## src/rtl/af4eos_agg_wprt_bctrl.sv

```systemverilog
// Write-side pointer controller for a dual-clock FIFO with burst writes, flush handshake and sticky overflow.
// Optional build macro AF4EOS_AGG_WPRT_OVF_CNT_EN adds a saturating refused-request counter output.
module af4eos_agg_wprt_bctrl #(
    parameter int ADDR = 8,
    parameter int DEP  = 256,
    parameter int WCW  = 2,
    parameter int SYNC = 2
) (
    input  logic            i_wclk,
    input  logic            i_wrst,
    input  logic            i_wen,
    input  logic [WCW-1:0]  i_wcnt,
    output logic            o_wack,
    output logic [ADDR-1:0] o_waddr,
    output logic [ADDR:0]   o_gwprt,
    input  logic [ADDR:0]   i_grprt,
    input  logic [ADDR:0]   i_wafthr,
    output logic            o_wfull,
    output logic            o_wafull,
    output logic [ADDR:0]   o_wlen,
    input  logic            i_wflush,
    output logic            o_wflush_done,
    output logic            o_wovf,
`ifdef AF4EOS_AGG_WPRT_OVF_CNT_EN
    output logic [15:0]     o_wovf_cnt,
`endif
    input  logic            i_wovf_clr
);

    localparam logic [ADDR:0] DEPV = (ADDR+1)'(DEP);

    typedef enum logic [1:0] {IDLE, DRAIN, DONE} state_t;

    state_t          r_state;
    state_t          w_state_nxt;
    logic [ADDR:0]   r_addr;
    logic [ADDR:0]   r_gaddr;
    logic [ADDR:0]   r_sync [SYNC];
    logic [ADDR:0]   r_wlen;
    logic            r_wfull;
    logic            r_wafull;
    logic            r_wovf;
    logic [ADDR:0]   w_brprt;
    logic [ADDR:0]   w_len;
    logic [ADDR:0]   w_free;
    logic [ADDR:0]   w_wcnt_ext;
    logic [ADDR:0]   w_nxt_addr;
    logic [ADDR:0]   w_nxt_len;
    logic            w_req;
    logic            w_acc;
    logic            w_ovf_set;

    function automatic logic [ADDR:0] bin2gray(input logic [ADDR:0] b);
        return b ^ (b >> 1);
    endfunction

    function automatic logic [ADDR:0] gray2bin(input logic [ADDR:0] g);
        logic [ADDR:0] b;
        b[ADDR] = g[ADDR];
        for (int i = ADDR - 1; i >= 0; i--) begin
            b[i] = b[i+1] ^ g[i];
        end
        return b;
    endfunction

    assign w_brprt    = gray2bin(r_sync[SYNC-1]);
    assign w_len      = r_addr - w_brprt;
    assign w_free     = DEPV - w_len;
    assign w_wcnt_ext = (ADDR+1)'(i_wcnt);
    assign w_req      = i_wen & (i_wcnt != '0);
    assign w_acc      = w_req & (w_wcnt_ext <= w_free) & (r_state == IDLE);
    assign w_ovf_set  = w_req & ~w_acc & (r_state == IDLE);
    assign w_nxt_addr = r_addr + (w_acc ? w_wcnt_ext : '0);
    assign w_nxt_len  = w_nxt_addr - w_brprt;

    assign o_wack        = w_acc;
    assign o_waddr       = r_addr[ADDR-1:0];
    assign o_gwprt       = r_gaddr;
    assign o_wlen        = r_wlen;
    assign o_wfull       = r_wfull;
    assign o_wafull      = r_wafull;
    assign o_wovf        = r_wovf;
    assign o_wflush_done = (r_state == DONE);

    always_ff @(posedge i_wclk or negedge i_wrst) begin
        if (!i_wrst) begin
            r_addr   <= '0;
            r_gaddr  <= '0;
            r_wlen   <= '0;
            r_wfull  <= 1'b0;
            r_wafull <= 1'b0;
        end else begin
            r_addr   <= w_nxt_addr;
            r_gaddr  <= bin2gray(w_nxt_addr);
            r_wlen   <= w_nxt_len;
            r_wfull  <= (w_nxt_len == DEPV);
            r_wafull <= (w_nxt_len >= i_wafthr);
        end
    end

    // Read pointer crosses from the read domain through a plain flop chain.
    always_ff @(posedge i_wclk or negedge i_wrst) begin
        if (!i_wrst) begin
            for (int i = 0; i < SYNC; i++) begin
                r_sync[i] <= '0;
            end
        end else begin
            r_sync[0] <= i_grprt;
            for (int i = 1; i < SYNC; i++) begin
                r_sync[i] <= r_sync[i-1];
            end
        end
    end

    // A new overflow event beats a simultaneous clear.
    always_ff @(posedge i_wclk or negedge i_wrst) begin
        if (!i_wrst) begin
            r_wovf <= 1'b0;
        end else if (w_ovf_set) begin
            r_wovf <= 1'b1;
        end else if (i_wovf_clr) begin
            r_wovf <= 1'b0;
        end
    end

`ifdef AF4EOS_AGG_WPRT_OVF_CNT_EN
    logic [15:0] r_wovf_cnt;

    always_ff @(posedge i_wclk or negedge i_wrst) begin
        if (!i_wrst) begin
            r_wovf_cnt <= '0;
        end else if (i_wovf_clr) begin
            r_wovf_cnt <= {15'd0, w_ovf_set};
        end else if (w_ovf_set && (r_wovf_cnt != 16'hFFFF)) begin
            r_wovf_cnt <= r_wovf_cnt + 16'd1;
        end
    end

    assign o_wovf_cnt = r_wovf_cnt;
`endif

    always_ff @(posedge i_wclk or negedge i_wrst) begin
        if (!i_wrst) begin
            r_state <= IDLE;
        end else begin
            r_state <= w_state_nxt;
        end
    end

    always_comb begin
        w_state_nxt = r_state;
        case (r_state)
            IDLE:    if (i_wflush) w_state_nxt = DRAIN;
            DRAIN:   if (w_len == '0) w_state_nxt = DONE;
            DONE:    w_state_nxt = IDLE;
            default: w_state_nxt = IDLE;
        endcase
    end

endmodule

```

## config.mk

```make
export PLATFORM = ihp-sg13g2
export DESIGN_NAME = af4eos_agg_wprt_bctrl
export DESIGN_NICKNAME = d
export VERILOG_FILES = /design/src/rtl/af4eos_agg_wprt_bctrl.sv
export SDC_FILE = /design/constraint.sdc
export NUM_CORES = 1
export LEC_CHECK = 0
export BUFFER_PORTS_ARGS = -buffer_cell sg13g2_buf_2
export CAP_MARGIN = 20
export CORE_ASPECT_RATIO = 1.1
export CORE_MARGIN = 20
export CORE_UTILIZATION = 54
export DETAILED_ROUTE_END_ITERATION = 8
export PLACE_DENSITY_LB_ADDON = 0.05
export REMOVE_ABC_BUFFERS = 1
export SYNTH_ARGS = -nofsm -noshare
export SYNTH_HDL_FRONTEND = slang
export SYNTH_SLANG_ARGS = --single-unit
```

## constraint.sdc

```tcl
create_clock -name i_wclk -period 3.9 [get_ports i_wclk]
set_input_delay 0.195 -clock i_wclk [delete_from_list [all_inputs] [get_ports i_wclk]]
set_output_delay 0.195 -clock i_wclk [all_outputs]
set_load 0.03 [all_outputs]
```

# Word-level counts from Yosys, hierarchy flattened
# Cells that the tools add are included.
op_classes:
  addsub: 4
  order_cmp: 2
  eq_ne: 5
  n_mux: 6
  bitwise: 15
  reduce_logical: 5
ops:
  columns: ["operator", "n"]
  rows:
  - ["$sub 9x9->9", 2]
  - ["$add 9x2->9", 1]
  - ["$eq 9x9->1 const B", 1]
  - ["$ge 9x9->1", 1]
  - ["$le 2x9->1", 1]
  - ["$logic_not 9->1", 1]
  - ["$sub 9x9->9 const A", 1]
  - ["$xor 9x8->9", 1]
  - ["$xor 1x1->1", 8]
  - ["$mux 2", 3]
  - ["$and 1x1->1", 5]
  - ["$ne 2x2->1 const B", 2]
  - ["$pmux 2 s2", 1]
  - ["$reduce_bool 2->1", 2]
  - ["$eq 2x1->1 const B", 1]
  - ["$eq 2x2->1 const B", 1]
  - ["$logic_not 2->1", 1]
  - ["$mux 1", 2]
  - ["$reduce_and 2->1", 1]
  - ["$not 1->1", 1]
totals:
  register_bits: 50
  input_bits: 25
  out_inout_bits: 31

# Longest topological paths before layout
logic_depth:
  ltp_word: 17
  ltp_mapped: 29

# Least setup slack after synthesis
# Ideal clock, no wire load.
synth_timing:
  path_type: "register to register"
  startpoint: "register r_sync[8] (netlist bit)"
  endpoint: "register r_wafull (netlist: o_wafull)"
  arrival_ps: 3652
  setup_slack_ps: 122
  path_stages_with_launch: 29
  synth_period_minus_slack_ps: 3778
  cell_sequence: "dfrbpq_1 > xnor2_1 > xnor2_1 > xnor2_1 > buf_8 > a221oi_1 > buf_4 > buf_8 > and3_1 > o21ai_1 > a21o_1 > a221oi_1 > nand3_1 > buf_2 > a22oi_1 > xnor2_1 > a221oi_1 > buf_4 > nand3b_1 > nand4_1 > buf_4 > a21oi_2 > o21ai_1 > nor2_2 > mux2_1 > o21ai_1 > xnor2_1 > a21o_1 > o21ai_1"
synth_via:
  elab_chain_len: 17
synth_lines:
  columns: ["element", "line_no", "source"]
  rows:
  - ["from (decl)", "38", "logic [ADDR:0] r_sync [SYNC];"]
  - ["from (signal, indexed assignment)", "110", "r_sync[i] <= r_sync[i-1];"]
  - ["$xor 1x1->1 (8 in a row)", "61", "b[i] = b[i+1] ^ g[i];"]
  - ["$sub 9x9->9", "67", "assign w_len = r_addr - w_brprt;"]
  - ["$sub 9x9->9", "68", "assign w_free = DEPV - w_len;"]
  - ["$le 2x9->1", "71", "assign w_acc = w_req & (w_wcnt_ext <= w_free) & (r_state == IDLE);"]
  - ["$and 1x1->1 (2 in a row)", "71", null]
  - ["$mux 2", "73", "assign w_nxt_addr = r_addr + (w_acc ? w_wcnt_ext : '0);"]
  - ["$add 9x2->9", "73", null]
  - ["$sub 9x9->9 *", "74", "assign w_nxt_len = w_nxt_addr - w_brprt;"]
  - ["$ge 9x9->1 *", "97", "r_wafull <= (w_nxt_len >= i_wafthr);"]
  - ["to (signal assigned)", "97", null]
  - ["to (decl)", "41", "logic r_wafull;"]
# Every way passes the cells marked *; elsewhere a longest branch is shown, timed or not.
# A chain may end at the register's enable or synchronous reset.

# Worst setup path after layout
layout_timing:
  startpoint: "register r_sync[1] (netlist bit)"
  endpoint: "register r_wafull (netlist: o_wafull)"
layout_via:
  elab_chain_len: 11
layout_lines:
  columns: ["element", "line_no"]
  rows:
  - ["$xor 1x1->1 *", "61"]
  - ["$xor 1x1->1", "61"]
  - ["$sub 9x9->9", "67"]
  - ["$sub 9x9->9", "68"]
  - ["$le 2x9->1", "71"]
  - ["$and 1x1->1 (2 in a row)", "71"]
  - ["$mux 2", "73"]
  - ["$add 9x2->9", "73"]
  - ["$sub 9x9->9 *", "74"]
  - ["$ge 9x9->1 *", "97"]
# Marks and branches as above.

==> impl_results.md <==
* H-tree depth at 3
* Antenna cells at 0
* RSZ-0062 raised after global routing: true
* Least-Margin Pin Slew at between 0.3 and 0.4 ns
* Fin nets at approximately 660
* Cells after Synth at 493
* Sink Count at 49
* Maxcap violations at 0
* Final hold violations at 0
* Comb pwr share at roughly half
* DRT Pass-1 Iters at 4
* R2R Setup Slk at 0.01 ns
* Fmax at around 260 MHz
* CP endpoint: o_wafull
* Clock Latency Late Sink at 0.24 ns
* Syn avg cell area at 14.14 um^2
* Starting DRT DRC Count at 292
* Via density at 6.113
* Metal2 wire length at 7.354 mm
* Clock network fraction of design power at approximately 10%
* Flops & latches, synth at 49
* Hold Crit Class: primary input to flip-flop
* Worst Hold Depth at 1
* Fill count at 640
* Leak at just under 300 nW
* Max clock buf depth at 2
* Rows at 30
* Worst Setup Path Type: flip-flop to flip-flop
* DR WL/cell at around 22 um
* Crit path from: r_sync[1]
* Fin. max-slew vios at 0
* Tapcell count at 0
* Crit Path Max Fanout at 8
* Die width at 148.3 um
* Layout area overhead at 18.32%
* R2R depth at 24
* Pre-CTS WS at -0.08392 ns
* Uppermost layer routed: Metal4
* Sequential Power Share at 39.1%
* Global-route wire length before repair at around 23 mm
* Post-layout util at about two thirds
* Internal power at between 1 and 1.5 mW
* R2R Path Start: r_sync[1]
* CTS tree: done
* Area of the multi-input gates at about 0.0041 mm^2
* Metal4 wire length at 707 um
* Ports at 56
* NetSw at approximately 0.74 mW
* Num CTS Buffers at 9
* Critical path startpoint category: flip-flop
* Drt total wl at about 14 mm
* Max VDD drop at around 4.1 mV
* Reg area at between 0.002 and 0.0025 mm^2
* Via count at 3937
* Crit end category: flip-flop
* Yosys warnings at 1
* Initial antenna violation count at 0
* Crit path arrival time at approximately 4 ns
* Synthesized area at roughly 0.007 mm^2
* Largest net degree at the start of global routing at 9
* Sw frac at 35.12%
* Fin crit share at 99.71%
* Root Buffer: buf_4
* Die Span Y at about 160 um
* Clock transition at path regs at approximately 0.060 ns
* Share of layout cells above drive strength 1 at between 10 and 15%
* PnR worst setup slack at ~0.011 ns
* Slew headroom at a little under nine tenths
* Core area at 0.01225 mm^2
* # DRC at 0
* DPL Wire Length at roughly 11 mm
* PwrDens at 256.5 mW/mm^2
* Initial core utilization at 56.92%
* Final Skew at 0.01010 ns
* Hold Slack at approximately 0.036 ns
* PortBufs at 55
* Total grt overflow at 0
* Register area share after synthesis at approximately 34%
* Metal3 wire len at approximately 6.3 mm
* Min Tclk post-route at roughly 3.9 ns
* Pwr Total at 2.116 mW
* Netlist cell types at 32
* GRT Resource Usage Total at 8.559%
* Final setup vio count at 0
* Hold Crit Start: i_grprt[0]
* Die area at ~0.024 mm^2
* Max-fanout violation count at 0
* Post-route ant nets at 0
* Status: complete, no violations
* Data required time of the worst path at roughly 4.0 ns
* Vias in the first global route at approximately 3800
* Routability cong. at a little under 0.5
* Crit Reg-Reg Endpoint: o_wafull
## layout by cell type (no fill, tap or decap)
cell           netlist  layout
inv_2                1       2
nand3b_1             5       5
buf_1               24     101
and4_1               3       3
dlygate4sd3_1        0       1
dfrbpq_1            49      46
a21oi_2              4       4
nor3_1              23      21
nand2_1             29      29
a21oi_1             26      26
nor4_2               1       2
a21o_1               9       9
a221oi_1            12      12
mux2_1              21      21
and3_1               4       4
and2_1              15      15
buf_8                2       2
dfrbpq_2             0       3
nand2b_1            10      10
or4_1                3       3
a22oi_1             20      20
nand3_1             10      10
xor2_1               6       6
buf_4                4      10
nor2_2               2       2
or2_1                6       6
nor4_1               8       7
xnor2_1             56      56
o21ai_1             40      40
nor2b_1              8       8
inv_1               32      38
nand4_1              6       6
buf_2                7      67
nor2_1              47      47
nor3_2               0       2
## metal layers
layer	up-vias	track usage (%)
Metal4	0	0.2307
Metal5	-	0
Metal1	2031	-
Metal3	143	13.18
Metal2	1763	21.78
## synth_stat cells, drive strengths merged
cell    instances  area [um^2]
nor2           49        362.9
nand4           6        65.32
a22oi          20        217.0
nand3          10        90.72
dfrbpq         49         2400
and3            4        50.80
inv            33        181.4
nand2          29        210.5
a21o            9        114.3
or2             6        54.43
mux2           21        381.0
xor2            6        87.09
a21oi          30        293.9
buf            37        342.9
xnor2          56        812.9
a221oi         12        174.2
o21ai          40        362.9
nand3b          5        63.50
or4             3        43.55
nor2b           8        72.58
nor3           23        208.7
and2           15        136.1
nor4            9        108.9
nand2b         10        90.72
and4            3        43.55
## how the worst min path moves through the flow
stage / endpoint
after CTS: r_sync[12]
after global routing: r_sync[11]
after detailed placement: r_sync[1]
after global placement: r_sync[1]
after floorplan: r_sync[0]
final: r_sync[9]
## stage by stage
stage / setup TNS [ns] / instance area, um^2 / std cells
after floorplan: -3.295 / 6628 / 456
after global placement: 0 / 7809 / 600
after detailed placement: -0.09278 / 7809 / 600
after CTS: 0 / 8114 / 632
after global routing: -0.8379 / 8248 / 644
final: 0 / 8248 / 644
## power groups by stage
stage	logic (mW)	clock network (mW)	registers, mW
after global routing	1.18	0.241	0.834
after CTS	1.04	0.222	0.827
after detailed placement	1.02	0	0.835
after global placement	1.00	0	0.835
after floorplan	0.593	0	0.932
final	1.08	0.212	0.828
## flip-flops by register name, summed over array words and instances, names as in the netlist
signal	flops
r_sync	18
o_wlen	9
r_addr	9
o_gwprt	8
r_state	2
o_wafull	1
o_wfull	1
o_wovf	1
## critical path: stages (launching register included)
cell      delay (ns)
dfrbpq_1        0.27
mux2_1          0.19
a221oi_1        0.23
a221oi_1        0.17
buf_8           0.12
o21ai_1         0.15
mux2_1          0.23
nand2b_1        0.12
a221oi_1        0.27
nor3_1          0.11
a22oi_1         0.17
mux2_1          0.21
a221oi_1        0.21
buf_2           0.16
o21ai_1         0.07
nand4_1         0.06
buf_4           0.12
a221oi_1        0.08
nor4_1          0.18
nand2b_1        0.12
xnor2_1         0.14
a22oi_1         0.09
a22oi_1         0.11
a21o_1          0.13
o21ai_1         0.04
## what timing repair did
action,4_1_cts,5_1_grt
pin swaps,9,21
hold buffers,0,1
gates resized for setup,3,10
endpoints found under the setup margin,2,5
endpoints found under the hold margin,0,1
setup buffers,16,12
## cell type report
class,instances,share of cell area [%]
Inverter,33,2.222
Clock inverter,7,0.4619
Multi-Input combinational cell,374,49.36
Sequential cell,49,29.17
Timing Repair Buffer,172,17.20
Clock buffer,9,1.584
## logic make-up (layout without fill, tap and decap cells)
logic type	after synthesis	in the layout	synth area share, %
AND/OR/NAND/NOR	180	180	22.99
flip-flops	49	49	34.44
multiplexers	21	21	5.466
buffers and inverters	70	221	7.523
AO/OA/AOI/OAI	111	111	16.67
XOR/XNOR	62	62	12.91
Power figures use the tool's default switching activity.
